$ cat src/rtl/vga_scan_driver.sv
// Raster-order VGA timing generator: pixel coordinates out, game colour in,
// registered sync and blanking-gated colour to the pins, one-clk frame strobe.
module vga_scan_driver #(
  parameter int CLK_DIV  = 2,
  parameter int H_ACTIVE = 640,
  parameter int H_FP     = 16,
  parameter int H_SYNC   = 96,
  parameter int H_BP     = 48,
  parameter int V_ACTIVE = 480,
  parameter int V_FP     = 10,
  parameter int V_SYNC   = 2,
  parameter int V_BP     = 33,
  parameter bit SYNC_POL = 1'b0
) (
  input  logic        clk,
  input  logic        rst,
  input  logic        vga_red,
  input  logic        vga_green,
  input  logic        vga_blue,
  output logic [10:0] vga_xpos,
  output logic [9:0]  vga_ypos,
  output logic        vga_hs,
  output logic        vga_vs,
  output logic        vga_r_o,
  output logic        vga_g_o,
  output logic        vga_b_o,
  output logic        vga_de,
  output logic        frame_start
);
  localparam int H_TOTAL  = H_ACTIVE + H_FP + H_SYNC + H_BP;
  localparam int V_TOTAL  = V_ACTIVE + V_FP + V_SYNC + V_BP;
  localparam int HS_START = H_ACTIVE + H_FP;
  localparam int HS_END   = HS_START + H_SYNC;
  localparam int VS_START = V_ACTIVE + V_FP;
  localparam int VS_END   = VS_START + V_SYNC;
  localparam int DIV_W    = (CLK_DIV > 1) ? $clog2(CLK_DIV) : 1;

  if (CLK_DIV < 1 || H_TOTAL > 2048 || V_TOTAL > 1024) begin : g_param_check
    $error("vga_scan_driver: CLK_DIV must be >= 1 and totals must fit in 11/10 bits");
  end

  logic [DIV_W-1:0] div_cnt;
  logic [10:0]      h_cnt;
  logic [9:0]       v_cnt;
  logic             pix_tick;
  logic             line_end;
  logic             frame_end;
  logic             active;
  logic             hs_on;
  logic             vs_on;

  // With CLK_DIV=1 the divider sits at 0 and every clk is a pixel tick.
  assign pix_tick  = (div_cnt == DIV_W'(CLK_DIV - 1));
  assign line_end  = (h_cnt == 11'(H_TOTAL - 1));
  assign frame_end = (v_cnt == 10'(V_TOTAL - 1));
  assign active    = (h_cnt < 11'(H_ACTIVE)) && (v_cnt < 10'(V_ACTIVE));
  assign hs_on     = (h_cnt >= 11'(HS_START)) && (h_cnt < 11'(HS_END));
  assign vs_on     = (v_cnt >= 10'(VS_START)) && (v_cnt < 10'(VS_END));

  assign vga_xpos    = h_cnt;
  assign vga_ypos    = v_cnt;
  assign frame_start = pix_tick && (h_cnt == 11'd0) && (v_cnt == 10'd0) && !rst;

  always_ff @(posedge clk) begin
    if (rst) begin
      div_cnt <= '0;
      h_cnt   <= '0;
      v_cnt   <= '0;
    end else begin
      div_cnt <= pix_tick ? '0 : div_cnt + 1'b1;
      if (pix_tick) begin
        if (line_end) begin
          h_cnt <= '0;
          v_cnt <= frame_end ? '0 : v_cnt + 1'b1;
        end else begin
          h_cnt <= h_cnt + 1'b1;
        end
      end
    end
  end

  // Pin stage lags the coordinates by one pixel tick; colour is the game's
  // answer for the coordinate presented during that tick.
  always_ff @(posedge clk) begin
    if (rst) begin
      vga_hs  <= ~SYNC_POL;
      vga_vs  <= ~SYNC_POL;
      vga_de  <= 1'b0;
      vga_r_o <= 1'b0;
      vga_g_o <= 1'b0;
      vga_b_o <= 1'b0;
    end else if (pix_tick) begin
      vga_hs  <= hs_on ? SYNC_POL : ~SYNC_POL;
      vga_vs  <= vs_on ? SYNC_POL : ~SYNC_POL;
      vga_de  <= active;
      vga_r_o <= vga_red & active;
      vga_g_o <= vga_green & active;
      vga_b_o <= vga_blue & active;
    end
  end

endmodule

$ cat config.mk
export PLATFORM = ihp-sg13g2
export DESIGN_NAME = vga_scan_driver
export DESIGN_NICKNAME = d
export VERILOG_FILES = /design/src/rtl/vga_scan_driver.sv
export SDC_FILE = /design/constraint.sdc
export NUM_CORES = 1
export LEC_CHECK = 0
export BUFFER_PORTS_ARGS = -buffer_cell sg13g2_buf_2
export CORE_UTILIZATION = 40
export CTS_CLUSTER_DIAMETER = 100
export CTS_CLUSTER_SIZE = 8
export DETAILED_ROUTE_END_ITERATION = 10
export SETUP_SLACK_MARGIN = 0.3
export SYNTH_ARGS = -nofsm -noshare
export SYNTH_HDL_FRONTEND = slang
export SYNTH_SLANG_ARGS = --single-unit
$ cat constraint.sdc
create_clock -name clk -period 1.2 [get_ports clk]
set_input_delay 0.12 -clock clk [delete_from_list [all_inputs] [get_ports clk]]
set_output_delay 0.12 -clock clk [all_outputs]
set_load 0.03 [all_outputs]
After elaboration in Yosys (flattened, before gate mapping)
Index checks and enable logic that the tools add are counted.
{ "totals": {"out_inout_bits": 28, "register_bits": 28} }
{ "op_classes": {"eq_ne": 2, "order_cmp": 6, "n_bitwise": 3, "reduce_logical": 11, "n_addsub": 3, "muxes": 4} }
{ "ops": {"columns": ["op", "n"], "rows": [
  ["$lt 11x10->1 const B", 2],
  ["$lt 10x9->1 const B", 2],
  ["$add 11x1->11 const B", 1],
  ["$eq 11x10->1 const B", 1],
  ["$ge 11x10->1 const B", 1],
  ["$logic_not 11->1", 1],
  ["$mux 11", 1],
  ["$add 10x1->10 const B", 1],
  ["$eq 10x10->1 const B", 1],
  ["$ge 10x9->1 const B", 1],
  ["$logic_not 10->1", 1],
  ["$mux 10", 1],
  ["$logic_and 1x1->1", 6],
  ["$and 1x1->1", 3],
  ["$mux 1", 2],
  ["$reduce_and 2->1", 1],
  ["$reduce_or 2->1", 1],
  ["$add 1x1->1 const B", 1],
  ["$logic_not 1->1", 1]
]} }

Longest topological paths before layout
Gate-level depths: netlist of run 1.
{ "depth": {"word_depth": 4, "ltp_mapped": 7, "ltp_nobuf": 4} }

Least setup slack after synthesis of run 1
No wires, ideal clock.
{ "synth_timing": {"path_type": "reg2reg", "startpoint": "reg h_cnt[0] (netlist: vga_xpos[0])", "endpoint": "reg v_cnt[8] (netlist: vga_ypos[8])", "setup_slack_ps": -21, "arrival_time_ps": 1099, "t_required_ps": 1078, "setup_ps": 122, "n_path_buf": 2, "path_stages_with_launch": 7, "cell_sequence": "dfrbpq_1 > and4_1 > buf_8 > nand4_1 > buf_4 > nor4_2 > mux2_1"} }
{ "synth_between": {"elab_chain_cells": 2} }
{ "synth_rtl": {"columns": ["item", "line_no", "rtl"], "rows": [
  ["start, declared", "43", "logic [10:0] h_cnt;"],
  ["start signal, assigned", "76", "h_cnt <= h_cnt + 1'b1;"],
  ["$eq 11x10->1", "54", "assign line_end = (h_cnt == 11'(H_TOTAL - 1));"],
  ["$reduce_and 2->1 (no line)", null, null],
  ["end signal, assigned", "74", "v_cnt <= frame_end ? '0 : v_cnt + 1'b1;"],
  ["end, declared", "44", "logic [9:0] v_cnt;"]
]} }
No other way between the ends.
A chain may end at the register's enable or synchronous reset.

Worst setup path after layout of run 1
{ "layout_timing": {"startpoint": "reg v_cnt[4] (netlist: vga_ypos[4])", "endpoint": "reg vga_vs"} }
{ "layout_between": {"elab_chain_cells": 3} }
{ "layout_rtl": {"columns": ["item", "line_no", "rtl"], "rows": [
  ["$ge 10x9->1 or $lt 10x9->1 (tied branches)", "58", "assign vs_on = (v_cnt >= 10'(VS_START)) && (v_cnt < 10'(VS_END));"],
  ["$logic_and 1x1->1 (*)", "58", null],
  ["$mux 1 (*)", "94", "vga_vs <= vs_on ? SYNC_POL : ~SYNC_POL;"],
  ["end signal, assigned", "87", "vga_vs <= ~SYNC_POL;"],
  ["end signal, assigned", "94", null],
  ["end, declared", "23", "output logic vga_vs,"]
]} }
Every way passes the cells marked *; elsewhere a longest branch is shown, timed or not.

==> impl_results.md, run 1 <==
- Status: completed
- Wire per inst: 20.2 µm
- Post-synth top flop: dfrbpq_1
- Post-DP HPWL: 3.91 mm
- Cell area after layout: 3870 µm²
- Global-route wire length before repair: 8.70 mm
- Count of different cell masters after synthesis: 30
- Final #Nets: 281
- Yosys reg bits: 28
- Post-CTS Hold Buffers: 0
- Antenna cells: 0
- Vias in the first global route: 1439
- # H-tree levels: 2
- Cts bufs inserted: 5
- Worst-path cell chain: nor4_2 > buf_1 > buf_1 > buf_1 > buf_2 > buf_1 > buf_1 > buf_1 > buf_1 > a22oi_1
- Die width: 118 µm
- Hold WC Path Type: input port to flip-flop
- Worst vdd ir: 11000 µV
- Fin cells: 277
- R2r setup slk: 0.05 ns
- DRT Pass-1 Iters: 4
- Count of pins over their slew limit: 0
- Largest stage delay on the critical path: 0.25 ns
- Critical R2R Launch: vga_ypos[4]
- Dpl cells: 234
- Initial antenna violation count: 0
- Starting Density: 42.1%
- Number of setup violations in the final report: 0
- Worst setup EP type: flip-flop
- CTS tree: done
- Share of the synthesized area in the top cell type: 49.7%
- Crit Path Category: flip-flop to flip-flop
- CP Depth: 10
- Synthesized area per cell: 16.9 µm²
- Crit path buf inv count: 8
- Largest net degree at the start of global routing: 9
- Max reg flops: 11
- Post-synth top cells: dfrbpq_1, nor2_1, nand2_1
- Min Hold Slack: 0.0972 ns
- DR vias: 1414
- Placeable Area: 6550 µm²
- Final worst path period share: 96.0%
- Internal power: 1.55 mW
- Hold EP: vga_r_o
- Row count: 21
- Area contributors post-synth: dfrbpq_1, nor2_1, nand3_1
- Count of input and output buffers: 32
- Worst slew pin tran: 0.170 ns
- RSZ-0062 raised after global routing: true
- Worst Hold Depth: 3
- Fin worst setup slack: 0.0486 ns
- Clk buf depth: 2
- GR Util All Layers: 5.51%
- Setup Skew: 0.00342 ns
- Global route overflow: 0
- Clk sink count: 28
- Setup TNS: 0 ns
- Max-cap violation count: 0
- Fraction of layout cells with a size suffix above 1: 32.5%
- Sw Ratio: 17.5%
- Peak Freq: 869 MHz
- Data required, critical path: 1.28 ns
- Register area share after synthesis: 49.7%
- P_sw: 0.329 mW
- DRC viols: 0
- IO Count: 33
- CP top delay family: buffers and inverters
- Routed Antenna Nets: 0
- Yosys warnings: 1
- Worst R2R Path Depth: 10
- Synthesized area: 2760 µm²
- Yosys top cell by area: dfrbpq_1
- Placer congestion estimate: 0.471
- Hold Crit Start: vga_red
- Hold Vio Cnt, Final: 0
- Most common cell in the netlist: dfrbpq_1
- DR iter-0 viols: 56
- Leak pwr: 188 nW
- CTS Root Cell: buf_4
- Crit path time final: 1.15 ns
- Post-DP Area: 3300 µm²
- Critical Path Fanout Max: 7
- Crit path max-delay cell type: dfrbpq_1
- Die footprint: 13900 µm²
- Area grow syn2layout: 40.3%
- WL final: 5.61 mm
- Crit path top cell by count: buf_1
- Worst Path Arrival: 1.23 ns
- Max-fanout violation count: 0
- Post-synthesis cell count: 163
- DP Worst Slack: 0.0441 ns
- Clock power frac: 20.0%
- Seq pwr share: 70.2%
- Drt via density: 5.10
- Worst skew pair latency: 0.20 ns
- Cell Pwr Density: 487 nW/µm²
- Combinational power share: 9.8%
- Die height: 118 µm
- Tap Count: 0
- Slew Limit Headroom: 93.2%
- Crit start category: flip-flop
- Clock Pin Slew Worst Setup and Hold Paths: 0.05 ns
- Reg-to-reg endpoint: vga_vs
-- cells in the final DEF, fill, tap and decap left out, types with 4 or more instances in the layout --
cell type and instances:
buf_2 40, o21ai_1 8, nand4_1 7, nor4_2 5, dfrbpq_2 13, inv_1 9
dfrbpq_1 15, nor2_1 15, buf_8 5, buf_4 10, buf_1 39, tiehi 28
nor2b_1 4, nand2_1 12, xor2_1 8, and2_1 5, nand3_1 13
-- layout make-up --
cell class / count / area [µm²]
clock buffers: 8 / 94.3
fillers: 374 / 2690
multi-input cells: 118 / 1310
inverters: 9 / 49.0
flip-flops and latches: 28 / 1400
tie cells: 28 / 203
repair buffers: 86 / 815
-- stage by stage --
stage | power, mW | utilization (%)
2_1_floorplan | 1.43 | -
3_3_place_gp | 1.49 | 50.3
3_5_place_dp | 1.49 | 50.3
4_1_cts | 1.89 | 55.6
5_1_grt | 1.95 | 59.0
6_report | 1.88 | 59.0
-- what timing repair did --
action / CTS / global route
endpoints found under the setup margin: 21 / 24
gates resized for setup: 20 / 25
pin swaps: 9 / 14
setup buffers: 19 / 16
-- cells by family (layout without fill, tap and decap cells) --
group	Yosys count	after routing	share of synthesized area (%)
XOR/XNOR	10	10	5.26
buffers and inverters	16	103	5.86
other	1	28	0.263
AO/OA/AOI/OAI	15	15	5.26
flip-flops	28	28	49.7
AND/OR/NAND/NOR	90	90	31.6
multiplexers	3	3	1.97
-- routing by layer --
layer	vias to the layer above	wire (µm)	global-route usage, %
Metal5	-	0	0
Metal4	0	70	0
Metal3	18	2150	8.12
Metal2	607	3390	14.8
Metal1	789	-	-
-- worst reg2reg max path: cells and delay by family, from the launching register on --
family | cells | stage delay (ns)
flip-flops | 1 | 0.25
AO/OA/AOI/OAI | 1 | 0.05
buffers and inverters | 8 | 0.59
AND/OR/NAND/NOR | 1 | 0.16
-- worst max path at each step --
stage / start / endpoint
2_1_floorplan: vga_xpos[0] / vga_ypos[8]
3_3_place_gp: div_cnt / vga_ypos[3]
3_5_place_dp: div_cnt / vga_ypos[3]
4_1_cts: vga_xpos[6] / vga_ypos[3]
5_1_grt: vga_ypos[4] / vga_vs
6_report: vga_ypos[4] / vga_vs
-- power groups by stage --
stage / Sequential, mW / Combinational [mW] / Clock (mW)
after global placement: 1.34 / 0.149 / 0
after global routing: 1.32 / 0.202 / 0.426
after floorplan: 1.37 / 0.0647 / 0
final: 1.32 / 0.185 / 0.377
after CTS: 1.32 / 0.174 / 0.396
after detailed placement: 1.34 / 0.150 / 0
Note: power is estimated with default switching activity, not from simulation.
==> inputs of run 2 (changes only) <==
==> constraint.sdc (replaced) <==
create_clock -name clk -period 1.2 [get_ports clk]
set_input_delay 0 -clock clk [delete_from_list [all_inputs] [get_ports clk]]
set_output_delay 0 -clock clk [all_outputs]
set_load 0.03 [all_outputs]
==> run 2 against run 1 <==
First-iteration DRC count grew 3.6%. Maximum frequency is 5.5% higher. Critical path depth is 4 lower. Worst hold slack better by 0.0083 ns. Count of clock-buffer cells in the layout unchanged. Combinational power is essentially flat. Clock skew grew 0.0024 ns. Highest routed layer unchanged. Power about the same. Die area stayed put.
==> impl_results.md, run 2 (synthesis gave the netlist of run 1 again) <==
- Status: completed
- Wire length on Metal3: 2.24 mm
- Combinational power share: 9.8%
- Final worst path period share: 91.0%
- DRC viols: 0
- Cts bufs inserted: 5
- Peak Freq: 916 MHz
- Seq pwr share: 69.9%
- Setup Skew: 0.00581 ns
- Worst Path Arrival: 1.17 ns
- Die width: 118 µm
- Max-cap violation count: 0
- Data required, critical path: 1.28 ns
- Routed Antenna Nets: 0
- Die height: 118 µm
- Critical R2R Launch: vga_xpos[2]
- CTS tree: done
- Total power: 1.88 mW
- Drt via density: 5.14
- Hold Vio Cnt, Final: 0
- Vias in the first global route: 1423
- GR Util All Layers: 5.55%
- DRT Pass-1 Iters: 4
- CTS Root Cell: buf_4
- Internal power: 1.55 mW
- Tap Count: 0
- P_sw: 0.328 mW
- Largest stage delay on the critical path: 0.20 ns
- Final #Nets: 274
- Setup TNS: 0 ns
- Row count: 21
- Global-route wire length before repair: 8.70 mm
- Global route overflow: 0
- Worst vdd ir: 3250 µV
- DR iter-0 viols: 58
- Count of pins over their slew limit: 0
- Placer congestion estimate: 0.474
- # H-tree levels: 2
- Metal4 wire len: 100 µm
- Count of input and output buffers: 32
- Largest net degree at the start of global routing: 9
- Clk buf depth: 2
- Crit Path Category: flip-flop to flip-flop
- Setup crit start: vga_xpos[2]
- Area grow syn2layout: 38.1%
- Number of setup violations in the final report: 0
- Placeable Area: 6550 µm²
- Filler cell count: 372
- Slew Limit Headroom: 85.9%
- Worst skew pair latency: 0.20 ns
- RSZ-0062 raised after global routing: true
- Leak pwr: 189 nW
- Worst slew pin tran: 0.354 ns
- Hold Crit Start: rst
- Initial antenna violation count: 0
- Max-fanout violation count: 0
- Worst setup EP type: flip-flop
- Wl on Metal2: 3.15 mm
- Clk sink count: 28
- Clock Pin Slew Worst Setup and Hold Paths: 0.05 ns
- Commonest non-fill, non-tap cell in the layout: buf_2
- Crit path time final: 1.09 ns
- Max reg flops: 11
- WL final: 5.49 mm
- Die footprint: 13900 µm²
- Worst-path cell chain: and4_1 > nand4_1 > buf_4 > buf_8 > or4_2 > nand3_1
- DR vias: 1388
- Fraction of layout cells with a size suffix above 1: 27.4%
- Starting Density: 42.1%
- Antenna cells: 0
- Crit path max-delay cell type: or4_2
- Critical Path Fanout Max: 8
- Post-DP HPWL: 3.92 mm
- IO Count: 33
- Hold WC Path Type: input port to flip-flop
- Top Layer Used: Metal4
- Most frequent cells in the layout: buf_2, buf_1, tiehi
- Sw Ratio: 17.5%
- Wire per inst: 20.3 µm
- Clock power frac: 20.4%
- Crit start category: flip-flop
- Cell Pwr Density: 494 nW/µm²
## run 2: through the flow
stage / hold WS (ns) / area [µm²] / utilization [%] / setup slack, ns / std cells
after global routing: 0.109 / 3810 / 58.1 / 0.0439 / 270
after floorplan: 0.111 / 2970 / - / 0.0550 / 190
after CTS: 0.0926 / 3740 / 57.1 / 0.132 / 264
after global placement: 0.178 / 3300 / 50.4 / 0.104 / 235
after detailed placement: 0.180 / 3300 / 50.4 / 0.0872 / 235
final: 0.105 / 3810 / 58.1 / 0.108 / 270
## run 2: layout make-up
cell class	count	area [µm²]	area share, %
Clock buffer	8	94.3	2.48
Inverter	9	49.0	1.29
Multi-Input combinational cell	118	1270	33.4
Sequential cell	28	1390	36.4
Tie cell	28	203	5.34
Timing Repair Buffer	79	802	21.1
## run 2: power by group through the flow
stage	logic (mW)	clock network [mW]	registers, mW
after floorplan	0.0633	0	1.37
after global placement	0.151	0	1.33
after detailed placement	0.152	0	1.33
after CTS	0.182	0.397	1.31
after global routing	0.203	0.434	1.32
final	0.184	0.383	1.31
## run 2: repair_timing
| action | in CTS | in global routing |
|---|---|---|
| endpoints found under the hold margin | 4 | 0 |
| gates resized for setup | 22 | 6 |
| pin swaps | 13 | 3 |
| endpoints found under the setup margin | 22 | 24 |
| setup buffers | 17 | 6 |
| hold buffers | 4 | 0 |
## run 2: final timing paths
| check | to | slack, ns | cells after the start |
|---|---|---|---|
| max | vga_ypos[3] | 0.11 | 6 |
| min | vga_ypos[9] | 0.11 | 3 |
| max reg2reg | vga_ypos[3] | 0.11 | 6 |
| min reg2reg | vga_b_o | 0.29 | 2 |
## run 2: routing by layer
| layer | up-vias | track usage (%) |
|---|---|---|
| Metal1 | 777 | - |
| Metal2 | 596 | 14.1 |
| Metal3 | 15 | 8.61 |
| Metal4 | 0 | 0.137 |
| Metal5 | - | 0 |
## run 2: critical path: cells and delay by family, from the launching register on
kind	cells	cell delay (ns)
flops	1	0.19
simple gates	4	0.56
buf+inv	2	0.22
==> inputs of run 3 (changes only) <==
--- a/config.mk
+++ b/config.mk
@@ -5,9 +5,10 @@
 export SDC_FILE = /design/constraint.sdc
 export NUM_CORES = 1
 export LEC_CHECK = 0
+export ABC_AREA = 1
 export BUFFER_PORTS_ARGS = -buffer_cell sg13g2_buf_2
 export CORE_UTILIZATION = 40
-export CTS_CLUSTER_DIAMETER = 100
+export CTS_CLUSTER_DIAMETER = 200
 export CTS_CLUSTER_SIZE = 8
 export DETAILED_ROUTE_END_ITERATION = 10
 export SETUP_SLACK_MARGIN = 0.3
==> run 3 against run 2 <==
Worst setup slack better by 0.019 ns. Sequential share of layout area down 0.090 points. Combinational power down 43%. Core utilization increased by 1.9 points. Synthesized cell count is 15% higher. Largest cell class unchanged. Largest power group unchanged.
==> impl_results.md, run 3 <==
- Post-synth top cells: nand2_1, inv_1, dfrbpq_1
- Post-synthesis simple-gate area fraction: 35.3%
- DR vias: 1568
- Yosys reg bits: 28
- Placeable Area: 6440 µm²
- RSZ-0062 raised after global routing: true
- DRT Pass-1 Iters: 4
- Worst setup EP type: flip-flop
- Die footprint: 13600 µm²
- Synthesized area: 2660 µm²
- Post-DP HPWL: 4.11 mm
- Row count: 21
- Clock power frac: 21.8%
- CTS Root Cell: buf_4
- Max-cap violation count: 0
- Synthesized area per cell: 14.2 µm²
- Count of input and output buffers: 32
- Final Util: 60.0%
- Commonest non-fill, non-tap cell in the layout: buf_2
- Peak Freq: 932 MHz
- Vias in the first global route: 1465
- Area taken by flip-flops and latches: 1400 µm²
- Status: completed
- Starting Density: 41.4%
- Die width: 117 µm
- DR iter-0 viols: 96
- Antenna cells: 0
- Yosys top cell by area: dfrbpq_1
- Crit Path Category: flip-flop to flip-flop
- Dpl cells: 251
- Setup Skew: 0.00629 ns
- # H-tree levels: 2
- Worst Path Arrival: 1.17 ns
- Filler cell count: 360
- Cell Pwr Density: 457 nW/µm²
- Final worst path period share: 89.4%
- Register area share after synthesis: 51.5%
- R2r setup slk: 0.13 ns
- Xor and xnor area share after synthesis: 0%
- Internal power: 1.49 mW
- Count of pins over their slew limit: 0
- Post-synthesis cell count: 187
- Cts bufs inserted: 5
- Multi-input logic area: 1230 µm²
- Post-synth top flop: dfrbpq_1
- Most frequent cells in the layout: buf_2, buf_1, tiehi
- Crit path max-delay cell type: dfrbpq_2
- Die height: 117 µm
- DRC viols: 0
- WL final: 5.80 mm
- Largest family of logic cells by synthesized area: simple AND/OR/NAND/NOR gates
- Largest net degree at the start of global routing: 9
- Fin cells: 300
- Global route overflow: 0
- Combinational power share: 6.0%
- Wire per inst: 19.3 µm
- Leak pwr: 181 nW
- GR Util All Layers: 5.78%
- Compound-cell area share of the yosys netlist: 5.79%
- Fraction of layout cells with a size suffix above 1: 36.0%
- Largest stage delay on the critical path: 0.21 ns
- Max reg flops: 11
- Global-route wire length before repair: 8.89 mm
- Critical Path Fanout Max: 4
- Placer congestion estimate: 0.471
- Cell area after layout: 3860 µm²
- Number of setup violations in the final report: 0
- Share of the synthesized area in the top cell type: 51.5%
- Mux share of post-synthesis cell area: 0%
- Most common cell in the netlist: nand2_1
- Clk buf depth: 2
- IO Count: 33
- Hold Vio Cnt, Final: 0
- Clock Pin Slew Worst Setup and Hold Paths: 0.05 ns
- Drt via density: 5.23
- P_sw: 0.272 mW
- Initial antenna violation count: 0
- Worst slew pin tran: 0.243 ns
- Sw Ratio: 15.4%
- Worst skew pair latency: 0.20 ns
- Yosys warnings: 1
- Area grow syn2layout: 45.0%
- Data required, critical path: 1.29 ns
- CTS tree: done
- Post-DP Area: 3220 µm²
- Crit start category: flip-flop
- Tap Count: 0
- Slew Limit Headroom: 90.3%
- Hold WC Path Type: input port to flip-flop
- Final #Nets: 304
- Routed Antenna Nets: 0
- Max-fanout violation count: 0
- Setup TNS: 0 ns
- Worst-path cell chain: nand3_1 > buf_1 > nor2_2 > nand3_1 > nor2_2 > nand2_2 > buf_1 > nand2_1 > a21oi_1
- Worst vdd ir: 8830 µV
- Count of different cell masters after synthesis: 23
- Area contributors post-synth: dfrbpq_1, nand2_1, inv_1
- Seq pwr share: 72.3%
- Crit path time final: 1.07 ns
- Clk sink count: 28
[run 3: cell types whose count changed after synthesis, moves of 3 or more]
cell | before | now
nand3b_1 | 3 | 0
xor2_1 | 8 | 0
nand4_1 | 7 | 4
nand2_1 | 15 | 35
inv_1 | 9 | 29
mux2_1 | 3 | 0
and2_1 | 5 | 0
nor2_2 | 0 | 5
nor3_1 | 6 | 13
buf_4 | 4 | 0
nor2_1 | 18 | 21
or3_1 | 3 | 0
and4_1 | 3 | 0
[run 3: cells by family (layout without fill, tap and decap cells)]
family / Yosys count / count (layout)
buf+inv: 33 / 119
simple gates: 109 / 109
compound gates: 16 / 16
other cells: 1 / 28
flops: 28 / 28
[run 3: final cells by class]
class,instances,area share [%]
inverters,31,4.84
repair buffers,80,19.2
multi-input cells,125,31.9
clock buffers,8,2.44
flip-flops and latches,28,36.3
tie cells,28,5.26
[run 3: timing repair]
action	CTS	global route
hold buffers	4	0
endpoints found under the hold margin	4	0
setup buffers	23	14
endpoints found under the setup margin	20	24
pin swaps	11	17
resized for setup	18	31
[run 3: final timing paths]
kind,startpoint,end,cells past startpoint
max,div_cnt,vga_xpos[9],9
min,rst,div_cnt,2
max reg2reg,div_cnt,vga_xpos[9],9
min reg2reg,vga_b_o,vga_b_o,2
[run 3: power groups by stage]
stage / Clock (mW) / Combinational (mW) / Sequential, mW
floorplan: 0 / 0.0382 / 1.30
global placement: 0 / 0.0792 / 1.29
detailed placement: 0 / 0.0791 / 1.29
CTS: 0.394 / 0.0983 / 1.27
global route: 0.424 / 0.117 / 1.27
finish: 0.384 / 0.105 / 1.28
[run 3: critical path: cells and delay by family (launching register included)]
family	cells	cell delay, ns
compound gates	1	0.03
simple gates	6	0.53
flops	1	0.21
buf+inv	2	0.19
[run 3: through the flow]
stage / worst slack (ns) / hold slack [ns] / power, mW
3_5_place_dp: 0.0952 / 0.170 / 1.37
4_1_cts: 0.146 / 0.0397 / 1.77
3_3_place_gp: 0.131 / 0.168 / 1.37
6_report: 0.127 / 0.0344 / 1.76
5_1_grt: 0.0518 / 0.0497 / 1.82
2_1_floorplan: 0.157 / 0.111 / 1.34
[run 3: metal layers]
metal | up-vias | GRT usage (%) | wire length (µm)
Metal1 | 824 | - | -
Metal2 | 695 | 16.1 | 3330
Metal3 | 49 | 8.08 | 2260
Metal4 | 0 | 0.105 | 211
Metal5 | - | 0 | 0
